<file path="config.mk">
export PLATFORM = ihp-sg13g2
export DESIGN_NAME = exec_sequencer
export DESIGN_NICKNAME = d
export VERILOG_FILES = /design/src/rtl/exec_sequencer.sv
export SDC_FILE = /design/constraint.sdc
export NUM_CORES = 1
export LEC_CHECK = 0
export BUFFER_PORTS_ARGS = -buffer_cell sg13g2_buf_1
export CAP_MARGIN = 20
export CORE_UTILIZATION = 51
export CTS_CLUSTER_SIZE = 6
export DETAILED_ROUTE_END_ITERATION = 16
export PLACE_DENSITY_LB_ADDON = 0.1
export SLEW_MARGIN = 20
export SYNTH_ARGS = -nofsm -noshare
export SYNTH_HDL_FRONTEND = slang
export SYNTH_SLANG_ARGS = --single-unit
</file>
<file path="constraint.sdc">
create_clock -name clk -period 1.6 [get_ports clk]
set_input_delay 0.16 -clock clk [delete_from_list [all_inputs] [get_ports clk]]
set_output_delay 0.16 -clock clk [all_outputs]
set_load 0.05 [all_outputs]
</file>
<file path="src/rtl/exec_sequencer.sv">
// Execute/writeback sequencer for a 4-entry register file: fetch handshake,
// operand read, single-cycle ALU, write-back, and zero/carry flag upkeep.
module exec_sequencer #(
  parameter int N = 8
) (
  input  logic         clk,
  input  logic         rst_n,
  input  logic [N-1:0] instr_data,
  input  logic         instr_valid,
  output logic         instr_ready,
  output logic [1:0]   rd0_num,
  output logic [1:0]   rd1_num,
  input  logic [N-1:0] rd0_data,
  input  logic [N-1:0] rd1_data,
  output logic [N-1:0] wr_data,
  output logic [1:0]   wr_num,
  output logic         wr_en,
  output logic         flag_z,
  output logic         flag_c,
  output logic         done,
  output logic         busy
);

  typedef enum logic [2:0] {S_IDLE, S_IMM, S_READ, S_EXEC, S_WB} state_t;

  localparam logic [3:0] OP_ADD = 4'd0, OP_SUB = 4'd1, OP_AND = 4'd2, OP_OR  = 4'd3,
                         OP_XOR = 4'd4, OP_NOT = 4'd5, OP_SHL = 4'd6, OP_SHR = 4'd7,
                         OP_MOV = 4'd8, OP_LDI = 4'd9;

  state_t         state_q, state_d;
  logic [7:0]     ir_q, ir_d;
  logic [N-1:0]   a_q, a_d, b_q, b_d, r_q, r_d;
  logic           z_q, z_d, c_q, c_d;

  logic [3:0]     op_s;
  logic           accept_s;
  logic [N:0]     sum_s, diff_s;
  logic [N-1:0]   alu_r_s;
  logic           alu_c_s;

  assign op_s     = ir_q[7:4];
  assign accept_s = instr_valid & instr_ready;
  // The top bit of an (N+1)-bit difference is the unsigned borrow.
  assign sum_s    = {1'b0, a_q} + {1'b0, b_q};
  assign diff_s   = {1'b0, a_q} - {1'b0, b_q};

  always_comb begin
    alu_r_s = r_q;
    alu_c_s = c_q;
    case (op_s)
      OP_ADD:  begin alu_r_s = sum_s[N-1:0];  alu_c_s = sum_s[N];  end
      OP_SUB:  begin alu_r_s = diff_s[N-1:0]; alu_c_s = diff_s[N]; end
      OP_AND:  begin alu_r_s = a_q & b_q;     alu_c_s = 1'b0;      end
      OP_OR:   begin alu_r_s = a_q | b_q;     alu_c_s = 1'b0;      end
      OP_XOR:  begin alu_r_s = a_q ^ b_q;     alu_c_s = 1'b0;      end
      OP_NOT:  begin alu_r_s = ~a_q;          alu_c_s = 1'b0;      end
      OP_SHL:  begin alu_r_s = {a_q[N-2:0], 1'b0}; alu_c_s = a_q[N-1]; end
      OP_SHR:  begin alu_r_s = {1'b0, a_q[N-1:1]}; alu_c_s = a_q[0];   end
      OP_MOV:  begin alu_r_s = b_q;           alu_c_s = c_q;       end
      default: begin alu_r_s = r_q;           alu_c_s = c_q;       end
    endcase
  end

  always_comb begin
    state_d = state_q;
    ir_d    = ir_q;
    a_d     = a_q;
    b_d     = b_q;
    r_d     = r_q;
    z_d     = z_q;
    c_d     = c_q;
    case (state_q)
      S_IDLE: begin
        if (accept_s) begin
          ir_d    = instr_data[7:0];
          state_d = (instr_data[7:4] == OP_LDI) ? S_IMM : S_READ;
        end else begin
          state_d = S_IDLE;
        end
      end
      S_IMM: begin
        if (accept_s) begin
          r_d     = instr_data;
          state_d = S_WB;
        end else begin
          state_d = S_IMM;
        end
      end
      S_READ: begin
        a_d     = rd0_data;
        b_d     = rd1_data;
        state_d = S_EXEC;
      end
      S_EXEC: begin
        r_d = alu_r_s;
        // Only the ALU ops 0-7 touch the flags; MOV and NOP preserve them.
        if (op_s <= OP_SHR) begin
          z_d = (alu_r_s == {N{1'b0}});
          c_d = alu_c_s;
        end else begin
          z_d = z_q;
          c_d = c_q;
        end
        state_d = S_WB;
      end
      S_WB:    state_d = S_IDLE;
      default: state_d = S_IDLE;
    endcase
  end

  always_ff @(posedge clk or negedge rst_n) begin
    if (!rst_n) begin
      state_q <= S_IDLE;
      ir_q    <= 8'd0;
      a_q     <= {N{1'b0}};
      b_q     <= {N{1'b0}};
      r_q     <= {N{1'b0}};
      z_q     <= 1'b0;
      c_q     <= 1'b0;
    end else begin
      state_q <= state_d;
      ir_q    <= ir_d;
      a_q     <= a_d;
      b_q     <= b_d;
      r_q     <= r_d;
      z_q     <= z_d;
      c_q     <= c_d;
    end
  end

  // Outputs decode registered state only, so reset clears wr_en at once.
  assign instr_ready = (state_q == S_IDLE) || (state_q == S_IMM);
  assign busy        = (state_q != S_IDLE);
  assign done        = (state_q == S_WB);
  assign wr_en       = (state_q == S_WB) && (op_s <= OP_LDI);
  assign wr_num      = (state_q == S_WB) ? ir_q[3:2] : 2'd0;
  assign wr_data     = (state_q == S_WB) ? r_q : {N{1'b0}};
  assign rd0_num     = ir_q[3:2];
  assign rd1_num     = ir_q[1:0];
  assign flag_z      = z_q;
  assign flag_c      = c_q;

endmodule

</file>
<file path="ihp-sg13g2_excerpts/config.mk">
# Some lines of ihp-sg13g2/config.mk
# The design's config.mk overrides what is set with ?=.
export DONT_USE_CELLS += \
sg13g2_lgcp_1 \
sg13g2_sighold \
sg13g2_slgcp_1 \
sg13g2_dfrbp_2
export IO_PLACER_V ?= Metal2
export IO_PLACER_H ?= Metal3
export MIN_ROUTING_LAYER    ?= Metal2
export MAX_ROUTING_LAYER    ?= Metal5
</file>
<file path="ihp-sg13g2_excerpts/tech.lef">
# Some lines of ihp-sg13g2/lef/sg13g2_tech.lef
LAYER Metal1
  TYPE ROUTING ;
  DIRECTION HORIZONTAL ;
  PITCH 0.42 ;
  WIDTH 0.16 ;
END Metal1
LAYER Metal2
  TYPE ROUTING ;
  DIRECTION VERTICAL ;
  PITCH 0.48 ;
  WIDTH 0.20 ;
END Metal2
LAYER Metal3
  TYPE ROUTING ;
  DIRECTION HORIZONTAL ;
  PITCH 0.42 ;
  WIDTH 0.20 ;
END Metal3
LAYER Metal4
  TYPE ROUTING ;
  DIRECTION VERTICAL ;
  PITCH 0.48 ;
  WIDTH 0.20 ;
END Metal4
LAYER Metal5
  TYPE ROUTING ;
  DIRECTION HORIZONTAL ;
  PITCH 0.42 ;
  WIDTH 0.20 ;
END Metal5
# Some lines of ihp-sg13g2/lef/sg13g2_stdcell.lef
SITE CoreSite
  CLASS CORE ;
  SIZE 0.48 BY 3.78 ;
END CoreSite
</file>
<file path="ihp-sg13g2_excerpts/setRC.tcl">
# Some lines of ihp-sg13g2/setRC.tcl
# kohm/um and pF/um, for estimates until the routed wires are extracted.
set_layer_rc -layer Metal2 -resistance 2.53519E-03 -capacitance 1.69121E-04
set_layer_rc -layer Metal3 -resistance 1.54329E-03 -capacitance 1.82832E-04
set_layer_rc -layer Metal4 -resistance 6.31424E-04 -capacitance 1.66454E-04
set_layer_rc -layer Metal5 -resistance 6.84051E-04 -capacitance 8.57431E-05
set_wire_rc -signal -resistance 2.07259E-03 -capacitance 1.73072E-04
set_wire_rc -clock -resistance 2.48603E-03 -capacitance 1.44812E-04
</file>
<file path="ihp-sg13g2_excerpts/cells.lib">
/* Excerpt of the cell library that the flow read, with its values unchanged. Cells: for some kinds
   of gate, the type with the most total area after synthesis of run 1. It also covers part of the
   worst setup path after synthesis of run 1. Some of that path's arcs have their delay table, with
   only the index points near the path's slews and loads. Of an arc's conditions, only those that
   set its delay on the path are kept. Further tables are examples, with their first few index
   points only. Other cells, attributes and tables are omitted. */
/* ihp-sg13g2/lib/sg13g2_stdcell_typ_1p20V_25C.lib */
library (sg13g2_stdcell_typ_1p20V_25C) {
  delay_model : table_lookup;
  capacitive_load_unit (1,pf);
  leakage_power_unit : "1pW";
  time_unit : "1ns";
  voltage_unit : "1V";
  nom_temperature : 25;
  nom_voltage : 1.2;
  operating_conditions (sg13g2_stdcell_typ_1p20V_25C) {
    process : 1;
    temperature : 25;
    voltage : 1.2;
  }
  power_lut_template (POWER_7x7ds1) {
    variable_1 : input_transition_time;
    variable_2 : total_output_net_capacitance;
  }
  lu_table_template (TIMING_DELAY_7x7ds1) {
    variable_1 : input_net_transition;
    variable_2 : total_output_net_capacitance;
  }
  power_lut_template (passive_POWER_7x1ds1) {
    variable_1 : input_transition_time;
  }
  cell (sg13g2_a22oi_1) {
    area : 10.8486;
    pin (Y) {
      direction : "output";
      function : "!((A1*A2)+(B1*B2))";
      timing () {
        related_pin : "A1";
        timing_sense : negative_unate;
        timing_type : combinational;
        when : "(A2 * B1)";
        cell_rise (TIMING_DELAY_7x7ds1) {
          index_1 ("0.0186, 0.0966, 0.174");
          index_2 ("0.001, 0.0234, 0.039");
          values ( \
            "0.0540753, 0.18555, 0.275741", \
            "0.082028, 0.218856, 0.30942", \
            "0.0986505, 0.246579, 0.337953" \
          );
        }
      }
    }
    pin (A1) {
      direction : "input";
      capacitance : 0.00310361;
    }
    pin (A2) {
      direction : "input";
      capacitance : 0.00309569;
    }
    pin (B1) {
      direction : "input";
      capacitance : 0.00303787;
    }
    pin (B2) {
      direction : "input";
      capacitance : 0.00301539;
    }
  }
  cell (sg13g2_dfrbpq_1) {
    area : 48.9888;
    cell_leakage_power : 510.516;
    pin (Q) {
      direction : "output";
      function : "IQ";
    }
    pin (CLK) {
      direction : "input";
      capacitance : 0.00276968;
      internal_power () {
        rise_power (passive_POWER_7x1ds1) {
          index_1 ("0.0186, 0.0966");
          values ( \
            "0.0110468, 0.0106605" \
          );
        }
      }
    }
    pin (D) {
      direction : "input";
      capacitance : 0.00141962;
    }
    pin (RESET_B) {
      direction : "input";
      capacitance : 0.00508666;
    }
    ff (IQ,IQN) {
      clear : "RESET_B'";
      clocked_on : "CLK";
      next_state : "D";
    }
  }
  cell (sg13g2_mux2_1) {
    area : 18.144;
    cell_leakage_power : 246.339;
    pin (X) {
      direction : "output";
      function : "(!S*A0)+(S*A1)";
      timing () {
        related_pin : "S";
        timing_sense : positive_unate;
        timing_type : combinational;
        when : "(!A0 * A1)";
        cell_fall (TIMING_DELAY_7x7ds1) {
          index_1 ("0.0186, 0.0966");
          index_2 ("0.001, 0.0234");
          values ( \
            "0.108231, 0.174103", \
            "0.13872, 0.20482" \
          );
        }
      }
      internal_power () {
        related_pin : "S";
        rise_power (POWER_7x7ds1) {
          index_1 ("0.0186, 0.0966");
          index_2 ("0.001, 0.0234, 0.039");
          values ( \
            "0.00907677, 0.00945737, 0.00948487", \
            "0.00898543, 0.00934673, 0.00940513" \
          );
        }
      }
    }
    pin (A0) {
      direction : "input";
      capacitance : 0.00278055;
    }
    pin (A1) {
      direction : "input";
      capacitance : 0.00288461;
    }
    pin (S) {
      direction : "input";
      capacitance : 0.00505031;
    }
  }
  cell (sg13g2_nand3_1) {
    area : 9.072;
    pin (Y) {
      direction : "output";
      function : "!(A*B*C)";
      timing () {
        related_pin : "C";
        timing_sense : negative_unate;
        timing_type : combinational;
        cell_fall (TIMING_DELAY_7x7ds1) {
          index_1 ("0.0186, 0.0966");
          index_2 ("0.001, 0.0234");
          values ( \
            "0.0571511, 0.192513", \
            "0.0828929, 0.223763" \
          );
        }
      }
    }
    pin (A) {
      direction : "input";
      capacitance : 0.00287977;
    }
    pin (B) {
      direction : "input";
      capacitance : 0.00300949;
    }
    pin (C) {
      direction : "input";
      capacitance : 0.00297917;
    }
  }
  cell (sg13g2_o21ai_1) {
    area : 9.072;
    cell_leakage_power : 126.64;
    pin (Y) {
      direction : "output";
      function : "!((A1+A2)*B1)";
      timing () {
        related_pin : "A2";
        timing_sense : negative_unate;
        timing_type : combinational;
        cell_fall (TIMING_DELAY_7x7ds1) {
          index_1 ("0.174, 0.3294");
          index_2 ("0.001, 0.0234");
          values ( \
            "0.0752713, 0.197652", \
            "0.0903018, 0.244209" \
          );
        }
      }
    }
    pin (A1) {
      direction : "input";
      capacitance : 0.00337155;
    }
    pin (A2) {
      direction : "input";
      capacitance : 0.0033406;
    }
    pin (B1) {
      direction : "input";
      capacitance : 0.00320963;
    }
  }
}
</file>
# --- Yosys cells after proc, flatten, opt, wreduce, memory -nomap -nowiden ---
# Cells that the tools add are included.
totals:
  input_bits: 27
  register_bits: 37
op_classes:
  n_mux: 10
  n_reduce_logical: 13
  bitwise_logic: 5
  addsub: 2
  n_lt_le_gt_ge: 2
  eq_ne: 14
op_table:
  columns: ["cell", "n"]
  rows:
  - ["8-bit one-hot mux with 9 select lines", 1]
  - ["4-bit by 3-bit equality test with 1-bit output (second input constant)", 4]
  - ["8-bit 2-to-1 mux", 2]
  - ["8-bit one-hot mux with 2 select lines", 1]
  - ["3-bit one-hot mux with 4 select lines", 1]
  - ["8-bit by 8-bit adder with 9-bit output", 1]
  - ["8-bit by 8-bit subtractor with 9-bit output", 1]
  - ["8-bit AND", 1]
  - ["4-bit by 2-bit equality test with 1-bit output (second input constant)", 2]
  - ["4-bit equality test (second input constant)", 2]
  - ["8-bit logical NOT", 1]
  - ["8-bit NOT", 1]
  - ["8-bit OR", 1]
  - ["8-bit XOR", 1]
  - ["3-bit by 2-bit equality test with 1-bit output (second input constant)", 2]
  - ["2-bit 2-to-1 mux", 3]
  - ["2-bit AND reduction", 3]
  - ["1-bit one-hot mux with 5 select lines", 1]
  - ["5-bit nonzero test", 1]
  - ["4-bit by 1-bit equality test with 1-bit output (second input constant)", 1]
  - ["4-bit by 3-bit <= comparator with 1-bit output (second input constant)", 1]
  - ["4-bit <= comparator (second input constant)", 1]
  - ["4-bit logical NOT", 1]
  - ["4-bit OR reduction", 1]
  - ["11 further kinds", 11]

# --- Logic depth before layout (Yosys ltp) ---
# Gate-level depths: netlist of run 1.
logic_depth:
  word_depth: 5
  depth_mapped: 11
  mapped_depth_nobuf: 9

# --- Worst setup path after synthesis of run 1 ---
# No wires, ideal clock.
synth_timing:
  path_kind: "reg-to-reg"
  from: "register b_q[0]"
  to: "register z_q (netlist: flag_z)"
  t_required_ns: 1.483
  t_arrival_ns: 1.394
  stages_incl_launch_ff: 11
  n_path_buf: 1
  slack_ns: 0.089
  setup_ns: 0.117
  cell_sequence: "dfrbpq_1 -> buf_16 -> nand3_1 -> a221oi_1 -> o21ai_1 -> mux2_1 -> a22oi_1 -> o21ai_1 -> a21o_1 -> nor4_2 -> a21o_1"
synth_between:
  elab_chain_len: 3
  elab_cells_between_ends: 7
  classes_between: "2 x add/sub; 1 x mux; 3 x bitwise; 1 x reduce/logical"
synth_lines:
  columns: ["item", "line_no", "source"]
  rows:
  - ["start: declaration", "32", "logic [N-1:0] a_q, a_d, b_q, b_d, r_q, r_d;"]
  - ["start signal: assignment", "116", "b_q <= {N{1'b0}};"]
  - ["8-bit by 8-bit subtractor with 9-bit output (tied with other cells)", "45", "assign diff_s = {1'b0, a_q} - {1'b0, b_q};"]
  - ["8-bit one-hot mux with 9 select lines (*)", "50", "case (op_s)"]
  - ["8-bit logical NOT (*)", "98", "z_d = (alu_r_s == {N{1'b0}});"]
  - ["end signal: assignment", "126", "z_q <= z_d;"]
  - ["end: declaration", "33", "logic z_q, z_d, c_q, c_d;"]
# Mark *: on every way between the ends. The rest lies on a longest branch, timed or not.
# A chain may end at the register's enable or synchronous reset.

# --- Final worst setup path of run 1 ---
# Ends and elaborated chain as after synthesis.

# --- Use of the excerpt's cells after synthesis of run 1 ---
synth_cells_by_type:
  columns: ["cell_type", "n", "total_area_um2"]
  rows:
  - ["dfrbpq_1", 37, 1812.6]
  - ["mux2_1", 30, 544.3]
  - ["o21ai_1", 53, 480.8]
  - ["a22oi_1", 14, 151.9]
  - ["nand3_1", 10, 90.7]
  - ["types not in the excerpt (25)", 295, 2788.7]
  - ["total", 439, 5869.1]

# --- Slew, load and delay along the worst setup path after synthesis of run 1 ---
# No wires, ideal clock.
synth_path_start:
  path_kind: "reg-to-reg"
  launch_clock_arrival_ns: 0.0000
synth_arcs:
  columns: ["cell_type", "pins", "edge_in_out", "input_slew_ns", "load_pF", "cell_delay_ns", "t_out_ns"]
  rows:
  - ["dfrbpq_1", "CLK -> Q", "rise -> rise", 0.0000, 0.0173, 0.1948, 0.1948]
  - ["buf_16", "A -> X", "rise -> rise", 0.0798, 0.0268, 0.0907, 0.2855]
  - ["nand3_1", "C -> Y", "rise -> fall", 0.0235, 0.0061, 0.0895, 0.3751]
  - ["a221oi_1", "B2 -> Y", "fall -> rise", 0.0745, 0.0125, 0.2308, 0.6059]
  - ["o21ai_1", "A2 -> Y", "rise -> fall", 0.2239, 0.0107, 0.1374, 0.7432]
  - ["mux2_1", "S -> X", "fall -> fall", 0.0954, 0.0031, 0.1445, 0.8878]
  - ["a22oi_1", "A1 -> Y", "fall -> rise", 0.0362, 0.0033, 0.0740, 0.9617]
  - ["o21ai_1", "B1 -> Y", "rise -> fall", 0.0702, 0.0054, 0.0652, 1.0270]
  - ["a21o_1", "B1 -> X", "fall -> fall", 0.0568, 0.0058, 0.1200, 1.1469]
  - ["nor4_2", "A -> Y", "fall -> rise", 0.0361, 0.0028, 0.1280, 1.2750]
  - ["a21o_1", "A2 -> X", "rise -> rise", 0.0975, 0.0014, 0.1195, 1.3945]
synth_path_end:
  t_arrival_ns: 1.3945
  t_required_ns: 1.4832
  slack_ns: 0.0887

==> results of run 1 <==
[routing by layer]
layer   wire length, um  up-vias  global-route usage, %
Metal1                -     1747                      -
Metal2             6030     1559                   21.9
Metal4              636        2                  0.116
Metal3             6120      104                   15.5
Metal5               13        -                      0
[cell families (layout without fill, tap and decap cells)]
kind of cell | after synthesis | after routing | share of synthesized area, %
XOR/XNOR | 12 | 12 | 2.97
AND/OR/NAND/NOR | 183 | 183 | 26.5
multiplexers | 30 | 30 | 9.27
AO/OA/AOI/OAI | 113 | 113 | 19.7
buffers and inverters | 64 | 167 | 10.7
flip-flops | 37 | 37 | 30.9
[area by class of cell]
cell class,instances,area (sq um),area share (%)
Timing Repair Buffer,138,1060,16.1
Sequential cell,37,1820,27.7
Clock inverter,3,16.3,0.248
Multi-Input combinational cell,338,3460,52.6
Clock buffer,9,131,1.98
Inverter,17,92.5,1.40
[metrics by stage]
step	hold WS (ns)	area (sq um)	power (W)	util (%)
CTS	0.0973	6570	0.00694	58.2
finish	0.111	6590	0.00699	58.4
floorplan	0.257	5870	0.00540	-
global placement	0.291	6360	0.00639	56.4
global route	0.0805	6590	0.00753	58.4
detailed placement	0.295	6360	0.00638	56.4
[flip-flops by register name, summed over array words and instances (netlist names)]
name / cells
state_q: 3
ir_q: 8
r_q: 8
b_q: 8
flag_c: 1
a_q: 8
flag_z: 1
[timing repair]
action                                  in CTS  in global routing
gates resized for setup                     10                  5
setup buffers                                3                  4
endpoints found under the setup margin       4                 10
pin swaps                                   10                 13
[power breakdown]
group	switching, W	total, W	internal, W
sequential	0.000372	0.00227	0.00190
combinational	0.00243	0.00429	0.00186
clock	0.000222	0.000434	0.000212
total	0.00302	0.00699	0.00397
[worst max path at each step]
stage / start / end / slack, ns / cells past startpoint
floorplan: b_q[0] / flag_z / 0.09 / 10
global placement: a_q[1] / flag_z / 0.007 / 11
detailed placement: a_q[1] / r_q[7] / -0.08 / 10
CTS: b_q[0] / flag_z / -0.03 / 9
global route: a_q[1] / flag_z / -0.19 / 10
finish: b_q[0] / flag_z / -0.11 / 10
[cell usage in the layout, fill, tap and decap left out, drive strengths merged]
master,n
buf,147
o21ai,53
nand2,46
nor2,39
dfrbpq,37
mux2,30
and2,26
a21oi,25
inv,20
a221oi,17
nand2b,16
a22oi,14
nor2b,12
nor3,12
nand3,10
or2,10
xor2,8
nand4,5
a21o,4
xnor2,4
or3,2
nor4,2
nand3b,1
or4,1
and3,1
==> summary by stage, run 1 <==
Timing
The setup-violating endpoint count in the final report is 4. Setup repair after global routing could not meet its margin everywhere. The final hold violation count is 0. The normalized max-slew margin is between 80% and 90%. The share of the clock period used by the worst path is 107%. At the pin with the least slew margin, the transition time is around 0.35 ns. The final critical delay including setup and external delays is 1.71 ns.

The number of max-slew violations in the final report was 0. Timing would allow up to just under 600 MHz. The final worst slack is -0.110 ns. The final total negative setup slack is -0.205 ns.

The clock tree skew after final layout is a little over 0.006 ns. The number of max-fanout violations in the final report is 0.

Critical path
The kind of critical path is reg -> reg. The startpoint identified for the worst register-to-register timing path is b_q[0]. Traced cell by cell, the critical path runs through nand3_1 > a221oi_1 > buf_1 > o21ai_1 > mux2_1 > a22oi_1 > o21ai_1 > a21o_1 > nor4_2 > a21o_1. The cell type group with the largest total delay on the critical path is compound AO/OA/AOI/OAI gates. The worst setup slack for register-to-register paths is -0.11 ns. The path depth of the worst reg2reg path is 10.

The data required time at the worst endpoint is approximately 1.7 ns. For this run, the slowest stage of the critical path takes 0.31 ns. The category of the worst setup path capture point is a flip-flop.

The cell with the largest stage delay on the worst path is a221oi_1. The number of buffer and inverter stages on the critical path is 1. The highest net fanout along the worst path is 4.

The worst setup path is launched from a flip-flop. The terminus of the critical flop-to-flop path is flag_z. The data arrival time of the critical path is roughly 1.8 ns.

Route
The pre-antenna-repair detailed-routing pass consisted of 5 iterations. The average wire length per cell after detail routing is approximately 24 um. For this block, the initial DRC count from the detailed router was 315.

The detailed router placed 3412 vias in this run. After detailed routing, the number of remaining DRC violations is 0. The mean number of vias per cell is roughly 6.3. The total routed wirelength is about 13000 um. The number of routed nets with antenna violations is 0.

Placement
The number of placed instances, taps included, is roughly 530. The weighted congestion at the end of routability-driven global placement is 0.505. Before CTS, the worst setup slack after placement is -0.0780 ns. The half-perimeter wire length of the detailed placement result is ~10000 um. The count of buffers from port buffering is between 40 and 50.

Synthesis
Synthesis instantiated 30 different standard cells from the library. The mapped netlist covers approximately 5900 sq um. The synthesized design contains 37 register bits. The prevailing post-synth register cell is dfrbpq_1.

Sequential elements use a little under a third of the synthesized area. The per-instance average area after synthesis is between 10 and 15 sq um. For this run, the number of Yosys warnings is 1. The synthesized design devotes to its leading area cell type a little under a third of total area. dfrbpq_1 takes more of the synthesized area than any other cell. Yosys instantiated no cell more often than o21ai_1.

By area the synthesized netlist is led by dfrbpq_1 (31%), mux2_1 (9.3%), o21ai_1 (8.2%). The count of mapped cells out of synthesis is 439. In the synthesized netlist, the cells that appear most often are o21ai_1 (53), nand2_1 (46), nor2_1 (39).

The synthesized net count is approximately 470.

Outcome
The flow ran to the end, but the final reports show violations. The final reports fail on negative setup slack.

Power and ir drop
Summed over all cells, the static leakage comes to 319 nW. The peak supply drop is ~11 mV. The power density normalized to cell area is around 1100 nW/um^2.

Die
The top-level port count is between 40 and 50. The flow inserted 0 tap cells. The initial standard-cell utilization of the core is roughly 52%.

The die is about 140 um tall. After floorplanning, the core was divided into 28 placement rows. From left edge to right edge, the die measures ~140 um. After floorplanning, the core was sized to cover 11300 sq um. The die outline area is about 20000 sq um.

Clock network
The number of hold buffers added after CTS was 0. In this run, CTS created clock tree buffers numbering 9. In this run the deepest clock path goes through 2 buffers. After clock tree synthesis, the clock-pin slew on the worst setup and hold paths is around 0.040 ns. The maximum level of the CTS H-tree is 3. The cell at the root of the clock tree is buf_4.

TritonCTS built the clock tree. The clock net in this run drives a total of 37 sinks. For the worst-skew pair, the clock arrives at the later sink with an insertion delay of 0.23 ns.

GRT
The via count of the first global-routing pass was roughly 3500. The maximum number of pins on one net before global-route repair is 9. The number of antenna violations at the first check in global routing is 0.

Summed over all layers, the global routing overflow is 0. Across every metal layer, demand over resource in global routing totals a little under a tenth. The first-pass GRT wire length is 21000 um.

Min path
The tightest min-delay check is of the in -> reg type. Along the worst hold path, the cell count comes to 2. The hold path startpoint is rd1_data[7]. The worst hold path terminates at b_q[7].

Finish
The finished layout holds about 540 standard cells, fillers aside. The post-layout net count is approximately 570. Cells with a size suffix above 1 make up between 6 and 7% of the layout. The synthesis-to-finish area growth is 12.2%. Counting the fill cells in the layout gives between 600 and 700. The total inserted antenna cells is 0.

Job
The number of max-capacitance violations reported is 0.
(Power assumes the default switching activity.)
==> inputs of run 2 (changes only) <==
Settings changed: CELL_PAD_IN_SITES_DETAIL_PLACEMENT set to 1, CELL_PAD_IN_SITES_GLOBAL_PLACEMENT set to 2, CORE_UTILIZATION 51 to 37.
==> run 2 against run 1 <==
The run still ends with negative setup slack unresolved. Wire length grew 21%. Sequential share of layout area shrank 0.94 points. Global-route usage shrank 0.99 points. Clock-buffer cell count is the same. First-iteration DRC count shrank 47%. Setup slack gained 0.072 ns. Flip-flop and latch count is the same. Register-to-register slack gained 0.07 ns. Clock skew grew 0.0070 ns. Largest power group unchanged. Highest routed layer is now Metal4.
==> summary by stage, run 2 (synthesis gave the netlist of run 1 again) <==
Outcome
Result of the run: finished, violations left (unchanged). Violated checks: negative setup slack (unchanged).

GRT
The most utilized layer in the global route result was Metal2 (unchanged). The routing usage on Metal3 is 12.5% (was 15.5%). The total grt overflow is 0 (unchanged). The first-pass GRT wire length is 24500 um (was 21000 um). The global-route usage over all layers is 8.23% (was 9.22%). The maximum number of pins on one net before global-route repair is 9 (unchanged). The global routing Metal2 resource utilization is 21.3% (was 21.9%). The via count of the first global-routing pass is 3613 (was 3481). The number of antenna violations at the first check in global routing is 0 (unchanged). The Metal4 demand-to-capacity share in global routing is 0.175% (was 0.116%).

Die
The initial standard-cell utilization of the core came to 38.7% (was 52.0%). The standard cell core area is 15200 sq um (was 11300 sq um). The number of placement rows is 32 (was 28). The top-level port count is 47 (unchanged).

The die outline area is 25900 sq um (was 20200 sq um). The y dimension of the die is 161 um (was 142 um). The inserted tap cell count is 0 (unchanged). The die outline width is 161 um (was 142 um).

Clock network
The clock latency on the worst-skew pair is 0.24 ns (was 0.23 ns). The TritonCTS clock tree is done (unchanged). The cts-stage hold buffer count is 0 (unchanged). The number of buffers between clock root and the deepest sink is 2 (unchanged).

The maximum level of the CTS H-tree is 3 (unchanged). The clock-pin slew of the registers on the worst-case setup and hold paths is 0.06 ns (was 0.04 ns). The cell at the root of the clock tree was buf_4 (unchanged).

The clock sink count came to 37 (unchanged). The number of buffers inserted during clock tree synthesis was 9 (unchanged).

Finish
The synthesis-to-finish area growth is 16.4% (was 12.2%). The post-layout net count is 589 (was 568). The commonest non-fill, non-tap cell in the layout is buf_1 (unchanged). Top library cells by usage in the layout, fill and taps aside: buf_1 (134), o21ai_1 (53), nand2_1 (46) (was buf_1 (128), o21ai_1 (53), nand2_1 (46)).

The finished layout cell area is 6830 sq um (was 6590 sq um). The share of final-layout standard cells stronger than drive strength 1 came to 9.77% (was 6.09%). The total inserted antenna cells came to 0 (unchanged).

Critical path
The launch point of the worst reg-to-reg path is a_q[1] (was b_q[0]). The highest net fanout along the worst path is 4 (unchanged). The terminus of the critical flop-to-flop path is flag_z (unchanged).

The data arrival time of the critical path is 1.75 ns (was 1.83 ns). The data required time at the worst endpoint is 1.71 ns (was 1.72 ns). The path depth of the worst reg2reg path is 10 (unchanged). The category of the worst setup path capture point was a flip-flop (unchanged). The type of origin of the critical path is a flip-flop (unchanged). The worst setup slack for register-to-register paths is -0.04 ns (was -0.11 ns). The kind of critical path was reg -> reg (unchanged).

Timing
The number of max-slew violations in the final report is 0 (unchanged). The final critical delay including setup and external delays was 1.64 ns (was 1.71 ns). The clock tree skew after final layout was 0.0132 ns (was 0.00619 ns).

The final worst slack is -0.0386 ns (was -0.110 ns). The final hold violation count is 0 (unchanged). The number of max-fanout violations in the final report is 0 (unchanged).

RSZ-0062 raised after global routing: yes (unchanged). The measured slew at the worst slew-check pin was 0.428 ns (was 0.346 ns). The share of the clock period used by the worst path is 102% (was 107%). The normalized max-slew margin is 82.9% (was 86.2%). The setup-violating endpoint count in the final report was 1 (was 4). The maximum clock rate is 610 MHz (was 585 MHz).

Power and ir drop
The final total power is 0.00738 W (was 0.00699 W). The clock network fraction of design power is 6.4% (was 6.2%). The leakage dissipation is 491 nW (was 319 nW). The switching component of the power is 0.00324 W (was 0.00302 W). The relative contribution of sequential cells to total power is 30.4% (was 32.5%). The switching share of total power came to 43.8% (was 43.2%).

The peak supply drop was 12.6 mV (was 10.6 mV). The logic gate share of total power is 63.2% (was 61.3%). The internal power summed over all cells was 0.00415 W (was 0.00397 W).

The power density normalized to cell area came to 1080 nW/um^2 (was 1060 nW/um^2).

Placement
The total placed instance area is 6530 sq um (was 6360 sq um). The count of buffers from port buffering is 46 (unchanged). The weighted congestion at the end of routability-driven global placement is 0.485 (was 0.505).

The half-perimeter wire length of the detailed placement result is 12500 um (was 10300 um).

Route
The average wire length per cell after detail routing is 27.4 um (was 23.6 um). The wire length the detailed router placed on Metal2 is 8630 um (was 6030 um). The number of routed nets with antenna violations is 0 (unchanged). The post-detailed-route DRC marker count was 0 (unchanged).

The wire length on Metal3 is 6500 um (was 6120 um). The total routed wirelength was 15400 um (was 12800 um). The number of DRC violations after detailed-routing iteration 0 is 168 (was 315). The mean number of vias per cell came to 6.02 (was 6.30).

The Metal4 wire length is 305 um (was 636 um). The number of vias after detailed routing is 3389 (was 3412). The detailed-routing iteration count for the pre-antenna-repair pass is 4 (was 5).

Job
The number of max-capacitance violations reported is 0 (unchanged).

Min path
The hold path startpoint is rd1_data[2] (was rd1_data[7]). The number of instances on the worst hold path came to 2 (unchanged). The end point of the worst hold path is b_q[2] (was b_q[7]). The classification of the worst-slack hold path was in -> reg (unchanged).
[run 2: cell count changes in the layout (fill, tap and decap cells not counted), sizes merged]
| cell | delta |
|---|---|
| buf | +21 |
[run 2: per-layer routing]
| layer | part of all wire [%] | vias up |
|---|---|---|
| Metal1 | - | 1783 |
| Metal5 | 0 | - |
| Metal4 | 2.0 | 0 |
| Metal2 | 56 | 1552 |
| Metal3 | 42 | 54 |
[run 2: worst max path at each step]
stage,cells after the start,slack (ns),to,start
floorplan,10,0.09,flag_z,b_q[0]
global placement,10,-0.02,flag_z,b_q[0]
detailed placement,10,-0.05,flag_z,a_q[2]
CTS,10,-0.02,flag_z,b_q[0]
global route,11,-0.18,flag_z,a_q[1]
finish,10,-0.04,flag_z,a_q[1]
[run 2: critical path, stage by stage (launching register included)]
cell and delay (ns):
dfrbpq_2 0.20, buf_2 0.09, nand2b_1 0.08, a21o_1 0.15, a221oi_1 0.20, or3_1 0.17
and2_1 0.12, xor2_1 0.10, a21o_1 0.14, nor4_2 0.14, a21o_1 0.12
[run 2: area by class of cell]
type	instances	area [sq um]
fill	1156	8320
multi-input combinational	338	3480
sequential	37	1830
timing repair buffer	159	1280
clock buffer	9	131
inverter	17	92.5
clock inverter	3	16.3
[run 2: through the flow]
stage                     setup TNS (ns)  util [%]  setup WS, ns  hold WS, ns  instances
final                            -0.0386      45.1       -0.0386        0.103        563
after global placement           -0.0201      43.1       -0.0201        0.298        544
after detailed placement          -0.104      43.1       -0.0473        0.293        544
after CTS                        -0.0300      44.6       -0.0228       0.0900        560
after global routing              -0.801      45.1        -0.179       0.0706        563
after floorplan                        0         -        0.0887        0.257        439
[run 2: power groups by stage]
stage	logic (W)	clock network (W)	registers [W]
2_1_floorplan	0.00335	0	0.00205
3_3_place_gp	0.00437	0	0.00222
3_5_place_dp	0.00446	0	0.00224
4_1_cts	0.00457	0.000488	0.00225
5_1_grt	0.00517	0.000544	0.00231
6_report	0.00466	0.000473	0.00225
[run 2: repair_timing]
action	in CTS	in global routing
setup buffers	4	3
endpoints found under the setup margin	5	13
pin swaps	16	17
resized for setup	15	11
==> inputs of run 3 (changes only) <==
Settings changed: PLACE_DENSITY set to 0.88, PLACE_DENSITY_LB_ADDON 0.1 to not set.
==> run 3 against run 2 <==
The flow still finishes with violations (negative setup slack). Combinational power grew 1%. Clock-buffer cell count is the same. Die area did not move. Via count is 5.8% higher. Final area shrank 1.8%. Sequential share of layout area up 0.45 points. Largest cell class unchanged. Clock power decreased by 4%. Hold slack hardly changed. Highest routed layer is now Metal5. First-iteration DRC count increased by 92%. Largest power group unchanged. Sequential power barely moved. Power up 0.63%. Critical path depth is 2 higher.
==> summary by stage, run 3 (synthesis gave the netlist of run 1 again) <==
Outcome
Result of the run: finished, violations left (unchanged). Violated checks: negative setup slack (unchanged).

Power and ir drop
The leakage dissipation is 498 nW (was 491 nW). The relative contribution of sequential cells to total power is 30.4% (about the same). The switching component of the power is 0.00334 W (was 0.00324 W).

The switching share of total power is 44.9% (was 43.8%). The clock network fraction of design power is 6.1% (was 6.4%). The logic gate share of total power came to 63.4% (was 63.2%). The peak supply drop is 15.6 mV (was 12.6 mV).

The internal power summed over all cells is 0.00409 W (was 0.00415 W). The power density normalized to cell area came to 1110 nW/um^2 (was 1080 nW/um^2).

Route
The number of DRC violations after detailed-routing iteration 0 is 323 (was 168). The wire length the detailed router placed on Metal2 came to 7910 um (was 8630 um). The wire length on Metal3 was 7200 um (was 6500 um). The average wire length per cell after detail routing is 29.4 um (was 27.4 um). The highest metal layer used by the detailed router is Metal5 (was Metal4). The number of vias after detailed routing is 3587 (was 3389). The detailed-routing iteration count for the pre-antenna-repair pass came to 5 (was 4).

The total routed wirelength came to 16200 um (was 15400 um). The mean number of vias per cell was 6.53 (was 6.02). The Metal4 wire length is 1020 um (was 305 um). The number of routed nets with antenna violations came to 0 (unchanged).

The post-detailed-route DRC marker count is 0 (unchanged).

GRT
The number of antenna violations at the first check in global routing is 0 (unchanged). The maximum number of pins on one net before global-route repair is 9 (unchanged). The total grt overflow is 0 (unchanged). The first-pass GRT wire length is 25200 um (was 24500 um). The via count of the first global-routing pass was 3772 (was 3613). The global-route usage over all layers is 8.45% (was 8.23%).

Finish
The number of filler cells placed in the layout came to 1156 (unchanged). The share of final-layout standard cells stronger than drive strength 1 is 11.7% (was 9.77%). The total inserted antenna cells is 0 (unchanged). The post-layout net count came to 575 (was 589). The synthesis-to-finish area growth is 14.3% (was 16.4%).

Top library cells by usage in the layout, fill and taps aside: buf_1 (114), o21ai_1 (53), nand2_1 (46) (was buf_1 (134), o21ai_1 (53), nand2_1 (46)). The sequential cell area is 1820 sq um (was 1830 sq um). The number of cells in the finished layout apart from fillers is 549 (was 563). The finished layout cell area came to 6710 sq um (was 6830 sq um).

The commonest non-fill, non-tap cell in the layout is buf_1 (unchanged). The multi-input combinational cell area is 3510 sq um (was 3480 sq um).

Die
The inserted tap cell count was 0 (unchanged). The y dimension of the die is 161 um (unchanged). The die outline area is 25900 sq um (unchanged).

The die outline width is 161 um (unchanged). The top-level port count is 47 (unchanged). The initial standard-cell utilization of the core is 38.7% (unchanged). The standard cell core area came to 15200 sq um (unchanged). The number of placement rows is 32 (unchanged).

Critical path
The worst stage delay on the critical path is 0.21 ns (was 0.20 ns). The category of the worst setup path capture point is a flip-flop (unchanged). The data arrival time of the critical path is 1.81 ns (was 1.75 ns). Critical Path, Cell by Cell: buf_4 > a21oi_2 > a221oi_1 > buf_2 > buf_2 > o21ai_1 > mux2_1 > a22oi_1 > o21ai_1 > a21o_1 > nor4_2 > a21o_1 (was buf_2 > nand2b_1 > a21o_1 > a221oi_1 > or3_1 > and2_1 > xor2_1 > a21o_1 > nor4_2 > a21o_1). The type of origin of the critical path is a flip-flop (unchanged).

The kind of critical path is reg -> reg (unchanged). The highest net fanout along the worst path is 4 (unchanged). The data required time at the worst endpoint came to 1.72 ns (was 1.71 ns).

The terminus of the critical flop-to-flop path is flag_z (unchanged). The launch point of the worst reg-to-reg path is a_q[1] (unchanged). The worst setup slack for register-to-register paths is -0.09 ns (was -0.04 ns).

The cell with the largest stage delay on the worst path is dfrbpq_2 (unchanged). The path depth of the worst reg2reg path came to 12 (was 10).

Timing
RSZ-0062 raised after global routing: yes (unchanged). The share of the clock period used by the worst path is 106% (was 102%). The final critical delay including setup and external delays is 1.69 ns (was 1.64 ns). The clock tree skew after final layout is 0.0189 ns (was 0.0132 ns). The setup-violating endpoint count in the final report is 6 (was 1). The final worst slack came to -0.0923 ns (was -0.0386 ns).

The number of max-fanout violations in the final report is 0 (unchanged). The number of max-slew violations in the final report is 0 (unchanged). The maximum clock rate is 591 MHz (was 610 MHz). The final hold violation count is 0 (unchanged). The measured slew at the worst slew-check pin is 0.310 ns (was 0.428 ns). The normalized max-slew margin was 87.6% (was 82.9%).

Job
The number of max-capacitance violations reported came to 0 (unchanged).

Clock network
The cts-stage hold buffer count was 0 (unchanged). The number of buffers inserted during clock tree synthesis is 9 (unchanged). The clock-pin slew of the registers on the worst-case setup and hold paths is 0.06 ns (about the same).

The clock sink count is 37 (unchanged). The number of buffers between clock root and the deepest sink is 2 (unchanged). The cell at the root of the clock tree is buf_4 (unchanged). The TritonCTS clock tree is done (unchanged). The maximum level of the CTS H-tree came to 3 (unchanged). The clock latency on the worst-skew pair is 0.24 ns (about the same).

Placement
The cell count after placement is 525 (was 544). The weighted congestion at the end of routability-driven global placement came to 0.541 (was 0.485). The total placed instance area is 6320 sq um (was 6530 sq um). The count of buffers from port buffering is 46 (unchanged). The half-perimeter wire length of the detailed placement result is 12600 um (was 12500 um).

Min path
The hold path startpoint is rd0_data[2] (was rd1_data[2]). The end point of the worst hold path is a_q[2] (was b_q[2]). The classification of the worst-slack hold path is in -> reg (unchanged). The number of instances on the worst hold path came to 2 (unchanged).
-- run 3: power by group through the flow --
stage	clock network [W]	registers [W]	logic (W)
floorplan	0	0.00205	0.00335
global placement	0	0.00223	0.00417
detailed placement	0	0.00225	0.00428
CTS	0.000473	0.00225	0.00445
global route	0.000519	0.00233	0.00517
finish	0.000456	0.00226	0.00471
-- run 3: worst max-delay path, delay by kind of cell (launching register included) --
family                 cells  cell delay, ns
flip-flops                 1            0.21
AO/OA/AOI/OAI              7            0.76
buffers and inverters      3            0.28
AND/OR/NAND/NOR            1            0.13
multiplexers               1            0.21
-- run 3: per-stage QoR --
stage	util [%]	total power (W)	hold WS, ns	setup WS, ns	TNS (ns)
finish	44.3	0.00743	0.103	-0.0923	-0.371
global route	44.3	0.00801	0.0776	-0.238	-1.32
CTS	43.4	0.00718	0.0823	-0.0141	-0.0250
detailed placement	41.7	0.00653	0.303	-0.111	-0.374
global placement	41.7	0.00640	0.297	0.00157	0
floorplan	-	0.00540	0.257	0.0887	0
-- run 3: per-layer routing --
| metal | vias up | track usage [%] |
|---|---|---|
| Metal4 | 3 | 0.157 |
| Metal2 | 1716 | 21.0 |
| Metal1 | 1752 | - |
| Metal3 | 116 | 13.5 |
| Metal5 | - | 0 |
-- run 3: worst max path at each step --
stage	start	end	slack [ns]	cells after the start
2_1_floorplan	b_q[0]	flag_z	0.09	10
3_3_place_gp	b_q[0]	flag_z	0.002	9
3_5_place_dp	b_q[0]	flag_z	-0.11	9
4_1_cts	a_q[1]	r_q[5]	-0.01	11
5_1_grt	b_q[0]	r_q[4]	-0.24	11
6_report	a_q[1]	flag_z	-0.09	12
-- run 3: layout make-up --
| type | count | area share (%) |
|---|---|---|
| repair buffers | 145 | 17.0 |
| multi-input cells | 338 | 52.2 |
| inverters | 17 | 1.38 |
| flip-flops and latches | 37 | 27.2 |
| clock inverters | 3 | 0.243 |
| clock buffers | 9 | 1.95 |
-- run 3: what timing repair did --
action                     CTS  global route
gates cloned                 0             0
setup endpoints to repair    6            16
setup buffers                8             6
pin swaps                    8            19
resized for setup            7            30
hold endpoints to repair     0             0
